### src/rtl/pipe_pkg.sv
// Shared types and constants for the parametrised pipeline stage register.
package pipe_pkg;

    typedef enum logic [1:0] {
        EMPTY = 2'd0,
        FULL  = 2'd1,
        SKID  = 2'd2
    } pipe_state_t;

    // Default bubble payload; stages may override via NOP_DATA.
    localparam logic [31:0] PIPE_NOP_DEFAULT = 32'h0000_0000;

endpackage

### src/rtl/pipe_stage_stats.sv
// Saturating stall/flush counter pair; cleared only by the synchronous active-low reset.
module pipe_stage_stats
    import pipe_pkg::*;
#(
    parameter int unsigned CNT_W = 16
) (
    input  logic             clk,
    input  logic             rst,
    input  logic             stall_inc,
    input  logic             flush_inc,
    output logic [CNT_W-1:0] stall_cnt,
    output logic [CNT_W-1:0] flush_cnt
);

    localparam logic [CNT_W-1:0] CNT_ONE = CNT_W'(1);

    function automatic logic [CNT_W-1:0] sat_inc(input logic [CNT_W-1:0] v, input logic en);
        if (en && (v != {CNT_W{1'b1}})) begin
            return v + CNT_ONE;
        end else begin
            return v;
        end
    endfunction

    logic [CNT_W-1:0] stall_q, stall_d;
    logic [CNT_W-1:0] flush_q, flush_d;

    // Next counter values with saturation at all-ones.
    always_comb begin
        stall_d = sat_inc(stall_q, stall_inc);
        flush_d = sat_inc(flush_q, flush_inc);
    end

    // Counter registers.
    always_ff @(posedge clk) begin
        if (!rst) begin
            stall_q <= {CNT_W{1'b0}};
            flush_q <= {CNT_W{1'b0}};
        end else begin
            stall_q <= stall_d;
            flush_q <= flush_d;
        end
    end

    assign stall_cnt = stall_q;
    assign flush_cnt = flush_q;

endmodule

### src/rtl/pipe_stage_reg.sv
// Pipeline stage register with valid/ready handshake, 2-entry skid buffer, freeze and flush.
// Optional statistics counters are built when PIPE_STAGE_STATS_EN is defined.
module pipe_stage_reg
    import pipe_pkg::*;
#(
    parameter int unsigned           DATA_W   = 32,
    parameter int unsigned           PC_W     = 32,
    parameter logic [DATA_W-1:0]     NOP_DATA = DATA_W'(PIPE_NOP_DEFAULT),
    parameter logic [PC_W-1:0]       PC_RESET = {PC_W{1'b0}},
    parameter int unsigned           CNT_W    = 16
) (
    input  logic              clk,
    input  logic              rst,
    input  logic              freeze,
    input  logic              flush,
    input  logic              in_valid,
    output logic              in_ready,
    input  logic [PC_W-1:0]   in_pc,
    input  logic [DATA_W-1:0] in_data,
    output logic              out_valid,
    input  logic              out_ready,
    output logic [PC_W-1:0]   out_pc,
    output logic [DATA_W-1:0] out_data
`ifdef PIPE_STAGE_STATS_EN
    ,
    output logic [CNT_W-1:0]  stall_cnt,
    output logic [CNT_W-1:0]  flush_cnt
`endif
);

    if ((CNT_W < 1) || (DATA_W < 1) || (PC_W < 1)) begin : g_bad_param
        $error("pipe_stage_reg: all widths must be at least 1");
    end

    pipe_state_t       state_q, state_d;
    logic [PC_W-1:0]   main_pc_q, main_pc_d, skid_pc_q, skid_pc_d;
    logic [DATA_W-1:0] main_data_q, main_data_d, skid_data_q, skid_data_d;
    logic              main_valid_q, main_valid_d, skid_valid_q, skid_valid_d;
    logic              in_fire_s, out_fire_s;

    // in_ready comes from registered state only, so no path from out_ready.
    assign in_ready   = rst & (state_q != SKID) & ~freeze;
    assign out_valid  = main_valid_q & ~freeze;
    assign out_pc     = main_pc_q;
    assign out_data   = main_data_q;
    assign in_fire_s  = in_valid & in_ready;
    assign out_fire_s = out_valid & out_ready;

    // Next-state and datapath selection; freeze needs no branch since both fires are masked.
    always_comb begin
        state_d      = state_q;
        main_pc_d    = main_pc_q;
        main_data_d  = main_data_q;
        main_valid_d = main_valid_q;
        skid_pc_d    = skid_pc_q;
        skid_data_d  = skid_data_q;
        skid_valid_d = skid_valid_q;
        if (flush) begin
            state_d      = EMPTY;
            main_pc_d    = PC_RESET;
            main_data_d  = NOP_DATA;
            main_valid_d = 1'b0;
            skid_pc_d    = PC_RESET;
            skid_data_d  = NOP_DATA;
            skid_valid_d = 1'b0;
        end else begin
            case (state_q)
                EMPTY: begin
                    if (in_fire_s) begin
                        state_d      = FULL;
                        main_pc_d    = in_pc;
                        main_data_d  = in_data;
                        main_valid_d = 1'b1;
                    end else begin
                        state_d = EMPTY;
                    end
                end
                FULL: begin
                    if (in_fire_s && out_fire_s) begin
                        state_d     = FULL;
                        main_pc_d   = in_pc;
                        main_data_d = in_data;
                    end else if (in_fire_s) begin
                        state_d      = SKID;
                        skid_pc_d    = in_pc;
                        skid_data_d  = in_data;
                        skid_valid_d = 1'b1;
                    end else if (out_fire_s) begin
                        state_d      = EMPTY;
                        main_valid_d = 1'b0;
                    end else begin
                        state_d = FULL;
                    end
                end
                SKID: begin
                    if (out_fire_s) begin
                        state_d      = FULL;
                        main_pc_d    = skid_pc_q;
                        main_data_d  = skid_data_q;
                        skid_valid_d = 1'b0;
                    end else begin
                        state_d = SKID;
                    end
                end
                default: begin
                    state_d      = EMPTY;
                    main_valid_d = 1'b0;
                    skid_valid_d = 1'b0;
                end
            endcase
        end
    end

    // State and storage registers.
    always_ff @(posedge clk) begin
        if (!rst) begin
            state_q      <= EMPTY;
            main_pc_q    <= PC_RESET;
            main_data_q  <= NOP_DATA;
            main_valid_q <= 1'b0;
            skid_pc_q    <= PC_RESET;
            skid_data_q  <= NOP_DATA;
            skid_valid_q <= 1'b0;
        end else begin
            state_q      <= state_d;
            main_pc_q    <= main_pc_d;
            main_data_q  <= main_data_d;
            main_valid_q <= main_valid_d;
            skid_pc_q    <= skid_pc_d;
            skid_data_q  <= skid_data_d;
            skid_valid_q <= skid_valid_d;
        end
    end

`ifdef PIPE_STAGE_STATS_EN
    pipe_stage_stats #(
        .CNT_W(CNT_W)
    ) u_stats (
        .clk      (clk),
        .rst      (rst),
        .stall_inc(main_valid_q & (~out_ready | freeze)),
        .flush_inc(flush),
        .stall_cnt(stall_cnt),
        .flush_cnt(flush_cnt)
    );
`endif

endmodule

### config.mk
export PLATFORM = ihp-sg13g2
export DESIGN_NAME = pipe_stage_reg
export DESIGN_NICKNAME = d
export VERILOG_FILES = /design/src/rtl/pipe_pkg.sv /design/src/rtl/pipe_stage_stats.sv /design/src/rtl/pipe_stage_reg.sv
export SDC_FILE = /design/constraint.sdc
export NUM_CORES = 1
export LEC_CHECK = 0
export BUFFER_PORTS_ARGS = -buffer_cell sg13g2_buf_2
export CORE_MARGIN = 20
export CORE_UTILIZATION = 57
export CTS_CLUSTER_DIAMETER = 100
export DETAILED_ROUTE_END_ITERATION = 10
export PLACE_DENSITY_LB_ADDON = 0.05
export SLEW_MARGIN = 0
export SYNTH_ARGS = -nofsm -noshare
export SYNTH_HDL_FRONTEND = slang
export SYNTH_SLANG_ARGS = --single-unit
### constraint.sdc
create_clock -name clk -period 1.4 [get_ports clk]
set_clock_uncertainty 0.05 [all_clocks]
set_input_delay 0 -clock clk [delete_from_list [all_inputs] [get_ports clk]]
set_output_delay 0 -clock clk [all_outputs]
set_load 0.05 [all_outputs]
### ihp-sg13g2_excerpts/config.mk
# From ihp-sg13g2/config.mk (excerpt)
# The design's config.mk overrides what is set with ?=.
export DONT_USE_CELLS += \
sg13g2_lgcp_1 \
sg13g2_sighold \
sg13g2_slgcp_1 \
sg13g2_dfrbp_2
export IO_PLACER_V ?= Metal2
export IO_PLACER_H ?= Metal3
export MIN_ROUTING_LAYER    ?= Metal2
export MAX_ROUTING_LAYER    ?= Metal5
### ihp-sg13g2_excerpts/tech.lef
# From ihp-sg13g2/lef/sg13g2_tech.lef (excerpt)
LAYER Metal1
  TYPE ROUTING ;
  DIRECTION HORIZONTAL ;
  PITCH 0.42 ;
  WIDTH 0.16 ;
END Metal1
LAYER Metal2
  TYPE ROUTING ;
  DIRECTION VERTICAL ;
  PITCH 0.48 ;
  WIDTH 0.20 ;
END Metal2
LAYER Metal3
  TYPE ROUTING ;
  DIRECTION HORIZONTAL ;
  PITCH 0.42 ;
  WIDTH 0.20 ;
END Metal3
LAYER Metal4
  TYPE ROUTING ;
  DIRECTION VERTICAL ;
  PITCH 0.48 ;
  WIDTH 0.20 ;
END Metal4
LAYER Metal5
  TYPE ROUTING ;
  DIRECTION HORIZONTAL ;
  PITCH 0.42 ;
  WIDTH 0.20 ;
END Metal5
# From ihp-sg13g2/lef/sg13g2_stdcell.lef (excerpt)
SITE CoreSite
  CLASS CORE ;
  SIZE 0.48 BY 3.78 ;
END CoreSite
### ihp-sg13g2_excerpts/setRC.tcl
# From ihp-sg13g2/setRC.tcl (excerpt)
# Resistance in kohm and capacitance in pF, per um of wire. Final timing uses extracted values instead.
set_layer_rc -layer Metal2 -resistance 2.53519E-03 -capacitance 1.69121E-04
set_layer_rc -layer Metal3 -resistance 1.54329E-03 -capacitance 1.82832E-04
set_layer_rc -layer Metal4 -resistance 6.31424E-04 -capacitance 1.66454E-04
set_layer_rc -layer Metal5 -resistance 6.84051E-04 -capacitance 8.57431E-05
set_wire_rc -signal -resistance 2.07259E-03 -capacitance 1.73072E-04
set_wire_rc -clock -resistance 2.48603E-03 -capacitance 1.44812E-04
### ihp-sg13g2_excerpts/cells.lib
/* Parts of the Liberty data used for synthesis and timing (excerpt, values as in the source).
   Cells: for some kinds of gate, the type with the most instances after synthesis (run 1). It also
   covers part of the worst setup path after synthesis (run 1). Some of that path's arcs have their
   delay table, with only the index points near the path's slews and loads. Everything else is left
   out. */
/* ihp-sg13g2/lib/sg13g2_stdcell_typ_1p20V_25C.lib */
library (sg13g2_stdcell_typ_1p20V_25C) {
  delay_model : table_lookup;
  capacitive_load_unit (1,pf);
  leakage_power_unit : "1pW";
  time_unit : "1ns";
  voltage_unit : "1V";
  nom_temperature : 25;
  nom_voltage : 1.2;
  operating_conditions (sg13g2_stdcell_typ_1p20V_25C) {
    process : 1;
    temperature : 25;
    voltage : 1.2;
  }
  lu_table_template (TIMING_DELAY_7x7ds1) {
    variable_1 : input_net_transition;
    variable_2 : total_output_net_capacitance;
  }
  cell (sg13g2_a21oi_1) {
    area : 9.072;
    pin (Y) {
      direction : "output";
      function : "!((A1*A2)+B1)";
      max_capacitance : 0.3;
      timing () {
        related_pin : "A1";
        timing_sense : negative_unate;
        timing_type : combinational;
        cell_rise (TIMING_DELAY_7x7ds1) {
          index_1 ("0.0186, 0.0966, 0.174");
          index_2 ("0.001, 0.0234");
          values ( \
            "0.0469102, 0.178703", \
            "0.0726478, 0.211162", \
            "0.0867366, 0.238452" \
          );
        }
      }
      timing () {
        related_pin : "A2";
        timing_sense : negative_unate;
        timing_type : combinational;
        cell_fall (TIMING_DELAY_7x7ds1) {
          index_1 ("0.0186, 0.0966, 0.174");
          index_2 ("0.001, 0.0234, 0.039");
          values ( \
            "0.0437264, 0.138243, 0.202253", \
            "0.0725252, 0.175583, 0.240124", \
            "0.0914559, 0.207923, 0.275062" \
          );
        }
      }
    }
    pin (A1) {
      direction : "input";
      capacitance : 0.00301392;
      rise_capacitance : 0.00298592;
      fall_capacitance : 0.00304192;
    }
    pin (A2) {
      direction : "input";
      capacitance : 0.00304949;
      rise_capacitance : 0.00309582;
      fall_capacitance : 0.00300316;
    }
    pin (B1) {
      direction : "input";
      capacitance : 0.00287829;
      rise_capacitance : 0.0029488;
      fall_capacitance : 0.00280779;
    }
  }
  cell (sg13g2_a21oi_2) {
    area : 14.5152;
    cell_leakage_power : 228.946;
    pin (Y) {
      direction : "output";
      function : "!((A1*A2)+B1)";
      max_capacitance : 0.6;
    }
    pin (A1) {
      direction : "input";
      capacitance : 0.00581304;
      rise_capacitance : 0.00575811;
      fall_capacitance : 0.00586796;
    }
    pin (A2) {
      direction : "input";
      capacitance : 0.00608028;
      rise_capacitance : 0.00617136;
      fall_capacitance : 0.0059892;
    }
    pin (B1) {
      direction : "input";
      capacitance : 0.00564011;
      rise_capacitance : 0.00578165;
      fall_capacitance : 0.00549856;
    }
  }
  cell (sg13g2_and2_1) {
    area : 9.072;
    pin (X) {
      direction : "output";
      function : "(A*B)";
      max_capacitance : 0.3;
      timing () {
        related_pin : "B";
        timing_sense : positive_unate;
        timing_type : combinational;
        cell_rise (TIMING_DELAY_7x7ds1) {
          index_1 ("0.3294, 0.6408, 1.263");
          index_2 ("0.001, 0.0234");
          values ( \
            "0.153264, 0.226618", \
            "0.194895, 0.275986", \
            "0.249501, 0.343695" \
          );
        }
      }
    }
    pin (A) {
      direction : "input";
      capacitance : 0.00254256;
      rise_capacitance : 0.00254437;
      fall_capacitance : 0.00254074;
    }
    pin (B) {
      direction : "input";
      capacitance : 0.00253612;
      rise_capacitance : 0.0025895;
      fall_capacitance : 0.00248274;
    }
  }
  cell (sg13g2_dfrbpq_1) {
    area : 48.9888;
    cell_leakage_power : 510.516;
    pin (Q) {
      direction : "output";
      function : "IQ";
      max_capacitance : 0.3;
      timing () {
        related_pin : "CLK";
        timing_sense : non_unate;
        timing_type : rising_edge;
        cell_rise (TIMING_DELAY_7x7ds1) {
          index_1 ("0.0186, 0.0966");
          index_2 ("0.001, 0.0234, 0.039");
          values ( \
            "0.156312, 0.221556, 0.264872", \
            "0.193883, 0.259702, 0.303134" \
          );
        }
      }
    }
    pin (CLK) {
      direction : "input";
      capacitance : 0.00276968;
      rise_capacitance : 0.00296935;
      fall_capacitance : 0.00253673;
    }
    pin (D) {
      direction : "input";
      capacitance : 0.00141962;
      rise_capacitance : 0.00140953;
      fall_capacitance : 0.00142972;
    }
    pin (RESET_B) {
      direction : "input";
      capacitance : 0.00508666;
      rise_capacitance : 0.00509659;
      fall_capacitance : 0.00507838;
    }
    ff (IQ,IQN) {
      clear : "RESET_B'";
      clocked_on : "CLK";
      next_state : "D";
    }
  }
  cell (sg13g2_nor2_1) {
    area : 7.2576;
    cell_leakage_power : 82.9235;
    pin (Y) {
      direction : "output";
      function : "!(A+B)";
      max_capacitance : 0.3;
    }
    pin (A) {
      direction : "input";
      capacitance : 0.00304068;
      rise_capacitance : 0.00301218;
      fall_capacitance : 0.00306918;
    }
    pin (B) {
      direction : "input";
      capacitance : 0.00291906;
      rise_capacitance : 0.00299277;
      fall_capacitance : 0.00284534;
    }
  }
  cell (sg13g2_nor2b_1) {
    area : 9.072;
    pin (Y) {
      direction : "output";
      function : "!(A+!B_N)";
      max_capacitance : 0.3;
      timing () {
        related_pin : "B_N";
        timing_sense : positive_unate;
        timing_type : combinational;
        cell_rise (TIMING_DELAY_7x7ds1) {
          index_1 ("0.0186, 0.0966, 0.174");
          index_2 ("0.039, 0.0648, 0.108");
          values ( \
            "0.292994, 0.441362, 0.689935", \
            "0.327056, 0.475574, 0.724119", \
            "0.348764, 0.49739, 0.746092" \
          );
        }
      }
    }
    pin (A) {
      direction : "input";
      capacitance : 0.00292348;
      rise_capacitance : 0.00299738;
      fall_capacitance : 0.00284958;
    }
    pin (B_N) {
      direction : "input";
      capacitance : 0.00226593;
      rise_capacitance : 0.00229613;
      fall_capacitance : 0.00223574;
    }
  }
}
Word level (Yosys, flattened, before mapping)
Cells that the tools add are included.
{"block": "totals", "input_bits": 70, "out_inout_bits": 66, "ff_bits": 131, "elab_cells": 50}
{"block": "op_classes", "eq_ne": 9, "n_reduce_logical": 7, "muxes": 19, "n_bitwise": 9}
{"operator": "$mux 32", "count": 6}
{"operator": "$pmux 32 s3", "count": 2}
{"operator": "$ne 2x2->1 const B", "count": 7}
{"operator": "$mux 1", "count": 6}
{"operator": "$mux 2", "count": 3}
{"operator": "$pmux 2 s3", "count": 1}
{"operator": "$and 1x1->1", "count": 5}
{"operator": "$reduce_and 5->1", "count": 1}
{"operator": "$not 1->1", "count": 4}
{"operator": "$reduce_and 4->1", "count": 1}
{"operator": "$pmux 1 s3", "count": 1}
{"operator": "$reduce_and 3->1", "count": 1}
{"operator": "$reduce_bool 3->1", "count": 1}
{"operator": "$eq 2x1->1 const B", "count": 1}
{"operator": "$eq 2x2->1 const B", "count": 1}
{"operator": "$logic_not 2->1", "count": 1}
{"operator": "$reduce_or 2->1", "count": 1}
{"operator": "$logic_and 1x1->1", "count": 1}

Depth between registers and ports, before layout
Gate-level depths: netlist (run 1).
{"block": "logic_depth", "ltp_word": 7, "mapped_depth": 7, "depth_no_buf": 4}

Worst setup path before layout (run 1)
Ideal clock, no wire load.
{"block": "synth_path", "path_type": "flip-flop to flip-flop", "from": "reg main_valid_q", "to": "reg state_q[0]", "slack_ps": 357, "synth_period_minus_slack_ps": 1043, "required_time_ps": 1220, "path_stages_with_launch": 5, "path_buffers": 0, "arrival_ps": 863, "cell_sequence": "dfrbpq_1 nor2b_1 and2_1 a21oi_1 a21oi_1"}
{"block": "synth_via", "elab_chain_cells": 6}
{"element": "start: declaration", "line": "pipe_stage_reg.sv:38", "rtl": "logic main_valid_q, main_valid_d, skid_valid_q, skid_valid_d;"}
{"element": "start signal: assignment", "line": "pipe_stage_reg.sv:128", "rtl": "main_valid_q <= main_valid_d;"}
{"element": "$and 1x1->1 (*)", "line": "pipe_stage_reg.sv:43", "rtl": "assign out_valid = main_valid_q & ~freeze;"}
{"element": "net out_valid", "line": "pipe_stage_reg.sv:20", "rtl": "output logic out_valid,"}
{"element": "$and 1x1->1 (*)", "line": "pipe_stage_reg.sv:47", "rtl": "assign out_fire_s = out_valid & out_ready;"}
{"element": "$mux 1", "line": "pipe_stage_reg.sv:88", "rtl": "end else if (out_fire_s) begin"}
{"element": "$mux 2", "line": "pipe_stage_reg.sv:83", "rtl": "end else if (in_fire_s) begin"}
{"element": "$mux 2", "line": "pipe_stage_reg.sv:79", "rtl": "if (in_fire_s && out_fire_s) begin"}
{"element": "$pmux 2 s3 (*)", "line": "pipe_stage_reg.sv:67", "rtl": "case (state_q)"}
{"element": "end signal: assignment", "line": "pipe_stage_reg.sv:125", "rtl": "state_q <= state_d;"}
{"element": "end: declaration", "line": "pipe_stage_reg.sv:35", "rtl": "pipe_state_t state_q, state_d;"}
Mark *: on every way through the listed nets, which the timed path passes. The rest lies on a longest branch.
A chain may end at the register's enable or synchronous reset.

Worst setup path in the final report (run 1)
{"block": "layout_path", "from": "reg state_q[0]", "to": "reg skid_pc_q[6]"}
{"block": "layout_via", "elab_chain_cells": 7}
{"element": "$ne 2x2->1", "line": "pipe_stage_reg.sv:42", "rtl": "assign in_ready = rst & (state_q != SKID) & ~freeze;"}
{"element": "$and 1x1->1 (2 in a row)", "line": "pipe_stage_reg.sv:42"}
{"element": "$and 1x1->1", "line": "pipe_stage_reg.sv:46", "rtl": "assign in_fire_s = in_valid & in_ready;"}
{"element": "$logic_and 1x1->1", "line": "pipe_stage_reg.sv:79"}
{"element": "$not 1->1 (no source line)"}
{"element": "$reduce_and 3->1 (no source line) (*)"}
{"element": "end signal: assignment", "line": "pipe_stage_reg.sv:129", "rtl": "skid_pc_q <= skid_pc_d;"}
{"element": "end: declaration", "line": "pipe_stage_reg.sv:36", "rtl": "logic [PC_W-1:0] main_pc_q, main_pc_d, skid_pc_q, skid_pc_d;"}
Every way passes the cells marked *; elsewhere a longest branch is shown, timed or not.

Use of the excerpt's cells after synthesis (run 1)
{"cell": "nor2_1", "count": 132, "area_um2": 958.0}
{"cell": "dfrbpq_1", "count": 131, "area_um2": 6417.5}
{"cell": "a21oi_2", "count": 78, "area_um2": 1132.2}
{"cell": "a21oi_1", "count": 54, "area_um2": 489.9}
{"cell": "nor2b_1", "count": 3, "area_um2": 27.2}
{"cell": "and2_1", "count": 2, "area_um2": 18.1}
{"cell": "types not in the excerpt (19)", "count": 413, "area_um2": 4094.5}
{"cell": "all cells", "count": 813, "area_um2": 13137.5}

Slew, load and delay along the worst setup path after synthesis (run 1)
Ideal clock, no wire load.
{"block": "synth_launch", "path_type": "flip-flop to flip-flop", "launch_clk_at_ns": 0.0000}
{"cell": "dfrbpq_1", "pins": "CLK -> Q", "edges": "rise -> rise", "in_slew_ns": 0.0000, "fanout": 3, "load_pF": 0.0084, "cell_delay_ns": 0.1689}
{"cell": "nor2b_1", "pins": "B_N -> Y", "edges": "rise -> rise", "in_slew_ns": 0.0456, "fanout": 2, "load_pF": 0.0526, "cell_delay_ns": 0.3830}
{"cell": "and2_1", "pins": "B -> X", "edges": "rise -> rise", "in_slew_ns": 0.4423, "fanout": 2, "load_pF": 0.0061, "cell_delay_ns": 0.1857}
{"cell": "a21oi_1", "pins": "A2 -> Y", "edges": "rise -> fall", "in_slew_ns": 0.0489, "fanout": 1, "load_pF": 0.0030, "cell_delay_ns": 0.0638}
{"cell": "a21oi_1", "pins": "A1 -> Y", "edges": "fall -> rise", "in_slew_ns": 0.0559, "fanout": 1, "load_pF": 0.0014, "cell_delay_ns": 0.0617}
{"block": "synth_path_end", "arrival_ns": 0.8631, "required_time_ns": 1.2197, "slack_ns": 0.3566}

==> results of run 1 <==
logic make-up after synthesis:
group | synth area share, %
AND/OR/NAND/NOR | 17.50
AO/OA/AOI/OAI | 22.19
buffers and inverters | 11.41
flip-flops | 48.85
other | 0.05524
repair_timing:
| action | 4_1_cts | 5_1_grt |
|---|---|---|
| resized for setup | 0 | 5 |
| hold buffers | 74 | 0 |
| hold endpoints to repair | 131 | 0 |
| endpoints found under the setup margin | 0 | 28 |
| setup buffers | 0 | 5 |
sequential cells by signal (all words and copies together) (netlist names):
register      cells
skid_data_q      32
out_data         32
out_pc           32
state_q           2
skid_pc_q        32
main_valid_q      1
critical path, delay by kind of cell, from the launching register on:
kind / cells / cell delay (ns)
AND/OR/NAND/NOR: 3 / 0.40
buffers and inverters: 2 / 0.50
AO/OA/AOI/OAI: 1 / 0.06
flip-flops: 1 / 0.20
cells in the final DEF, fill, tap and decap left out, types with 2 or more instances in the layout:
cell / synthesis / routed
dfrbpq_1: 131 / 130
nand2_1: 69 / 69
a21oi_1: 54 / 54
nand2_2: 60 / 60
dlygate4sd3_1: 0 / 74
nor3_1: 4 / 4
nor2b_2: 2 / 2
inv_1: 65 / 68
nor2_1: 132 / 132
buf_4: 4 / 3
nand3b_1: 2 / 2
buf_16: 7 / 16
nor2b_1: 3 / 3
and2_1: 2 / 2
a22oi_1: 64 / 64
o21ai_1: 66 / 66
buf_8: 16 / 35
buf_1: 24 / 96
buf_2: 24 / 156
a21oi_2: 78 / 78
tiehi: 1 / 131
layer usage:
metal	GRT usage, %	vias up	wire length, µm
Metal1	-	3541	-
Metal3	15.79	156	11870
Metal4	0.08578	4	781
Metal2	26.45	2900	14880
Metal5	0	-	27
final cells by class:
type	instances	area (µm²)	area share [%]
clock inverter	3	16.33	0.09137
timing repair buffer	331	3411	19.09
sequential	131	6419	35.92
inverter	65	353.8	1.980
multi-input combinational	541	5216	29.19
tie	131	950.7	5.320
clock buffer	49	1504	8.416
synthesized netlist by cell type, types with 2 or more instances:
cell        n  area [µm²]
a21oi_1    54       489.9
a21oi_2    78        1132
a22oi_1    64       694.3
and2_1      2       18.14
buf_1      24       174.2
buf_16      7       317.5
buf_2      24       217.7
buf_4       4       58.06
buf_8      16       377.4
dfrbpq_1  131        6418
inv_1      65       353.8
nand2_1    69       500.8
nand2_2    60       653.2
nand3b_1    2       25.40
nor2_1    132       958.0
nor2b_1     3       27.22
nor2b_2     2       25.40
nor3_1      4       36.29
o21ai_1    66       598.8
worst max path at each step:
| stage | depth (start not counted) | slack, ns | startpoint | to |
|---|---|---|---|---|
| global placement | 6 | 0.11 | state_q[1]$_SDFF_PP0_ | out_pc[23]$_SDFFE_PP0P_ |
| global route | 7 | -0.01 | state_q[0]$_SDFF_PP0_ | skid_pc_q[5]$_SDFFE_PP0P_ |
| detailed placement | 6 | 0.1 | state_q[1]$_SDFF_PP0_ | out_pc[23]$_SDFFE_PP0P_ |
| floorplan | 4 | 0.36 | main_valid_q$_SDFFE_PP0P_ | state_q[0]$_SDFF_PP0_ |
| finish | 6 | 0.06 | state_q[0]$_SDFF_PP0_ | skid_pc_q[6]$_SDFFE_PP0P_ |
| CTS | 6 | 0.03 | state_q[0]$_SDFF_PP0_ | skid_data_q[1]$_SDFFE_PP0P_ |
power by group:
group,switching (mW),internal [mW],total [mW]
clock network,1.38,3.39,4.77
logic,0.366,0.261,0.627
registers,0.0132,5.13,5.14
total,1.76,8.78,10.5
through the flow:
stage          power, mW  instances  setup TNS [ns]  area [µm²]  hold WS (ns)
2_1_floorplan      5.495        943               0       14080       0.04764
3_3_place_gp       5.666       1120               0       15100        0.1258
3_5_place_dp       5.669       1120               0       15100        0.1269
4_1_cts            10.56       1246               0       17830        0.1078
5_1_grt            10.84       1251        -0.01188       17870        0.1139
6_report           10.54       1251               0       17870        0.1320
==> metrics.csv, run 1 <==
metric;value;unit
outcome;complete, but fails checks;
violations;fanout limit;
drt_first_pass_iters;5;
start_util;58.95;%
leakagePower;415.5;nW
yosysUniqueCellTypes;25;
ant_nets;0;
die_area;0.03680;mm²
cts_inserted_buffers;49;
peakVddDrop;11.29;mV
pre_cts_ws;0.09669;ns
cts_tree;done;
dieWidth;191.8;µm
finalWorstSetupSlack;0.06235;ns
antennaDiodeCount;0;
core;0.02229;mm²
path_clk_slew;0.03;ns
hold-path-endpoint;skid_data_q[19]$_SDFFE_PP0P_;
drive_gt1_share;28.14;%
rsz0062_at_grt;true;
min_from;in_data[19];
fmax;747.6;MHz
grt_pass1_wl;43810;µm
critPathArrivalTime;1.53;ns
reg2regPathDepth;6;
hold_depth;4;
end_kind;flip-flop;
synth_warnings;1;
port-buffer-count;135;
synthFlopType;dfrbpq_1;
wl_per_cell;22.03;µm
drv_fanout;1;
cts_root_buf;buf_8;
cts.sinks;131;
grt_pass1_vias;6917;
h-tree-depth;5;
synth.avg_cell_area;16.16;µm²
clock_latency;0.37;ns
via_per_inst;5.277;
worst_path_largest_cell_delay;0.40;ns
setup_viol;0;
hold_violations;0;
die_h;191.8;µm
taps;0;
ff2ff_setup_slack;0.06;ns
powerDensity;589.6;mW/mm²
hp-class;primary input to flip-flop;
ys_ff_latch;131;
postRouteWirelength;27560;µm
synth_cells;813;
antenna_found_initial;0;
rr_startpoint;state_q[0]$_SDFF_PP0_;
rows;39;
cts_buffer_depth;3;
max_slew_margin;89.43;%
final_max_slew_viol_count;0;
worstPathMaxFanout;8;
syn_to_final_growth;36.01;%
fill_cells;904;
worst_pin_slew;0.2652;ns
track_usage;10.27;%
fin_crit;1.338;ns
syn_area;0.01314;mm²
worstSetupPathType;flip-flop to flip-flop;
fin_util;80.18;%
ios;136;
path_cells;nor2b_2 > and4_2 > buf_8 > nand2_2 > dlygate4sd3_1 > a21oi_2;
drc;0;
grt_max_degree;17;
gr-total-overflow;0;
start_kind;flip-flop;
hpwl;20150;µm
drv_cap;0;
vias;6601;
nets;1320;
period_share;95.55;%
r2r_end;skid_pc_q[6]$_SDFFE_PP0P_;
drt_iter0_drc;355;
globalplace.congestion;0.5318;
ys_seq_area_share;48.85;%
crit_slowest_cell;dlygate4sd3_1;
critPathRequiredTime;1.59;ns
No activity file was read; power rests on OpenSTA's default activity.
==> inputs of run 2 (changes only) <==
ABC_AREA = 1   (was unset)
CORE_UTILIZATION = 56   (was 57)
==> run 2 against run 1 <==
Compared with the run above:
- sequential share of layout area rose by 1.6 points
- the flow still finishes with violations (fanout limit)
- non-clock buffer count fell by 32
- combinational power fell by 8.5%
- wire length fell by 5.8%
- synthesized cell count fell by 9.3%
- die area fell by 3.4%
- setup slack improved by 0.031 ns
- worst hold slack improved by 0.0088 ns
- clock power barely moved
- highest routed layer is now Metal4
- largest cell class unchanged
- final area fell by 4.3%
- utilization rose by 0.13 points
==> metrics.csv, run 2 <==
metric;value;unit;change
critPathRequiredTime;1.58;ns;about the same
cts.sinks;131;;unchanged
antennaDiodeCount;0;;unchanged
start_kind;flip-flop;;
peakVddDrop;5.513;mV;-51%
worstPathMaxFanout;8;;unchanged
outcome;complete, but fails checks;;
yosys.area.top_type_share;51.92;%;+3.1 points
synth_cells;737;;-9.3%
seq_area;0.006418;mm²;about the same
cts_buffer_depth;3;;unchanged
hold_depth;4;;unchanged
synthFlopType;dfrbpq_1;;
h-tree-depth;5;;unchanged
via_per_inst;5.167;;-2.1%
reg2regPathDepth;7;;+1
synth.avg_cell_area;16.77;µm²;+3.8%
track_usage;9.796;%;-0.48 points
ys_seq_area_share;51.92;%;+3.1 points
r2r_end;skid_data_q[9]$_SDFFE_PP0P_;;
drv_cap;0;;unchanged
drt_first_pass_iters;6;;+1
min_from;in_data[28];;
syn_to_final_growth;38.41;%;
ant_nets;0;;unchanged
hold-path-endpoint;skid_data_q[28]$_SDFFE_PP0P_;;
grt_pass1_vias;6205;;-10%
drt_iter0_drc;312;;-12%
place_area;0.01442;mm²;-4.5%
globalplace.congestion;0.5378;;+1.1%
final_cell_mix;buf_2 (152), a21oi_1 (145), dfrbpq_1 (131), tiehi (131), nor2_2 (102);;
synth_area_leaders;dfrbpq_1 (52%), a21oi_1 (11%), nor2_2 (9.0%);;
total_power;10.47;mW;-0.60%
pre_cts_ws;0.001438;ns;-0.09526 ns
core;0.02130;mm²;-4.4%
antenna_found_initial;0;;unchanged
grt_max_degree;17;;unchanged
synth_most_common_cell;a21oi_1;;
switchingPower;1.722;mW;-2.2%
start_util;58.02;%;-0.93 points
hp-class;primary input to flip-flop;;
rr_startpoint;state_q[1]$_SDFF_PP0_;;
setup_viol;0;;unchanged
nets;1231;;-6.7%
hpwl;18770;µm;-6.9%
yosysUniqueCellTypes;22;;-12%
wirelength_metal2;14800;µm;-0.54%
stdcell_area;0.01711;mm²;-4.3%
die_area;0.03556;mm²;-3.4%
final_max_slew_viol_count;0;;unchanged
drc;0;;unchanged
ios;136;;unchanged
wl_metal3;10370;µm;-13%
synth_warnings;1;;unchanged
syn_area;0.01236;mm²;-5.9%
power_frac_clock;45.6;%;+0.3 points
period_share;93.30;%;-2.2 points
vias;6004;;-9.0%
postRouteWirelength;25960;µm;-5.8%
pwr-share-comb;5.5;%;-0.4 points
leakagePower;403.3;nW;-2.9%
dieWidth;188.6;µm;-1.7%
critPathArrivalTime;1.49;ns;-0.04 ns
powerDensity;612.2;mW/mm²;+3.8%
rsz0062_at_grt;false;;
ff2ff_setup_slack;0.09;ns;+0.03 ns
violations;fanout limit;;
gr-total-overflow;0;;unchanged
power.share.sequential;48.9;%;about the same
drv_fanout;1;;unchanged
multi_input_area;0.004672;mm²;-10%
hold_violations;0;;unchanged
end_kind;flip-flop;;
max_slew_margin;90.12;%;+0.70 points
synth_top_cell_by_area;dfrbpq_1;;
wl_per_cell;22.34;µm;+1.4%
fin_util;80.31;%;+0.13 points
metal4_length;787;µm;+0.77%
fmax;765.6;MHz;+2.4%
worst_pin_slew;0.2476;ns;-0.01755 ns
fin_crit;1.306;ns;-0.03141 ns
cts_root_buf;buf_8;;
final.setup.tns;0;ns;unchanged
grt_pass1_wl;40710;µm;-7.1%
fill_cells;845;;-6.5%
p_int;8.752;mW;-0.27%
p_sw_share;16.44;%;-0.28 points
drive_gt1_share;31.41;%;+3.3 points
finalWorstSetupSlack;0.09377;ns;+0.03141 ns
cts_inserted_buffers;49;;unchanged
synth_common_cells;a21oi_1 (145), dfrbpq_1 (131), nor2_2 (102), inv_1 (72), o21ai_1 (64);;
taps;0;;unchanged
die_h;188.6;µm;-1.7%
cts_tree;done;;
worstSetupPathType;flip-flop to flip-flop;;
path_clk_slew;0.02;ns;about the same
clock_latency;0.36;ns;about the same
ys_ff_latch;131;;unchanged
final_common_cell;buf_2;;
rows;38;;-2.6%
port-buffer-count;135;;unchanged
-- run 2: cell count changes after synthesis, sizes merged, moves of 3 or more --
cell / change
nand2: -118
a22oi: -64
a21oi: +62
nor2b: +42
nor2: +21
buf: -19
inv: +8
nor3: -3
-- run 2: worst max-delay path by stage --
stage	endpoint	slack, ns	start	depth (start not counted)
after CTS	out_pc[13]$_SDFFE_PP0P_	0.002	state_q[0]$_SDFF_PP0_	10
after detailed placement	out_pc[13]$_SDFFE_PP0P_	0.001	state_q[0]$_SDFF_PP0_	10
after global routing	out_data[9]$_SDFFE_PP0P_	0.004	main_valid_q$_SDFFE_PP0P_	11
after global placement	out_pc[15]$_SDFFE_PP0P_	0.12	state_q[0]$_SDFF_PP0_	10
final	skid_data_q[9]$_SDFFE_PP0P_	0.09	state_q[1]$_SDFF_PP0_	7
after floorplan	out_data[0]$_SDFFE_PP0P_	0.15	main_valid_q$_SDFFE_PP0P_	10
-- run 2: metal layers --
layer | up-vias | part of all wire, % | global-route usage (%)
Metal4 | 0 | 3.0 | 0.4365
Metal3 | 108 | 40 | 13.98
Metal2 | 2672 | 57 | 26.28
Metal1 | 3224 | - | -
Metal5 | - | 0 | 0
-- run 2: cell families after synthesis --
| kind of cell | synth area share (%) |
|---|---|
| compound gates | 21.09 |
| buf+inv | 10.23 |
| flops | 51.92 |
| other cells | 0.05871 |
| simple gates | 16.70 |
-- run 2: critical path, stage by stage, from the launching register on --
cell and delay (ns):
dfrbpq_1 0.20, inv_1 0.10, nand4_1 0.18, nor2_1 0.12
buf_1 0.19, buf_2 0.17, o21ai_1 0.07, a21oi_1 0.09
-- run 2: layout make-up --
type	count	share of cell area, %
clock buffer	49	8.791
clock inverter	3	0.09544
inverter	73	2.354
multi-input combinational	476	27.31
sequential	131	37.51
tie	131	5.557
timing repair buffer	299	18.39
-- run 2: what timing repair did --
action,in CTS,in global routing
hold buffers,69,0
endpoints found under the setup margin,0,74
resized for setup,0,8
hold endpoints to repair,131,0
setup buffers,0,2
-- run 2: metrics by stage --
stage	cells	hold WS [ns]
final	1162	0.1409
after global routing	1162	0.1356
after CTS	1160	0.1212
after detailed placement	1039	0.1244
after global placement	1039	0.1227
after floorplan	867	0.02264
-- run 2: power by group through the flow --
stage               clock network, mW  registers, mW  logic, mW
floorplan                           0           5.20      0.265
global placement                    0           5.16      0.424
detailed placement                  0           5.16      0.433
CTS                              4.80           5.12      0.558
global route                     4.98           5.12      0.626
finish                           4.78           5.12      0.574
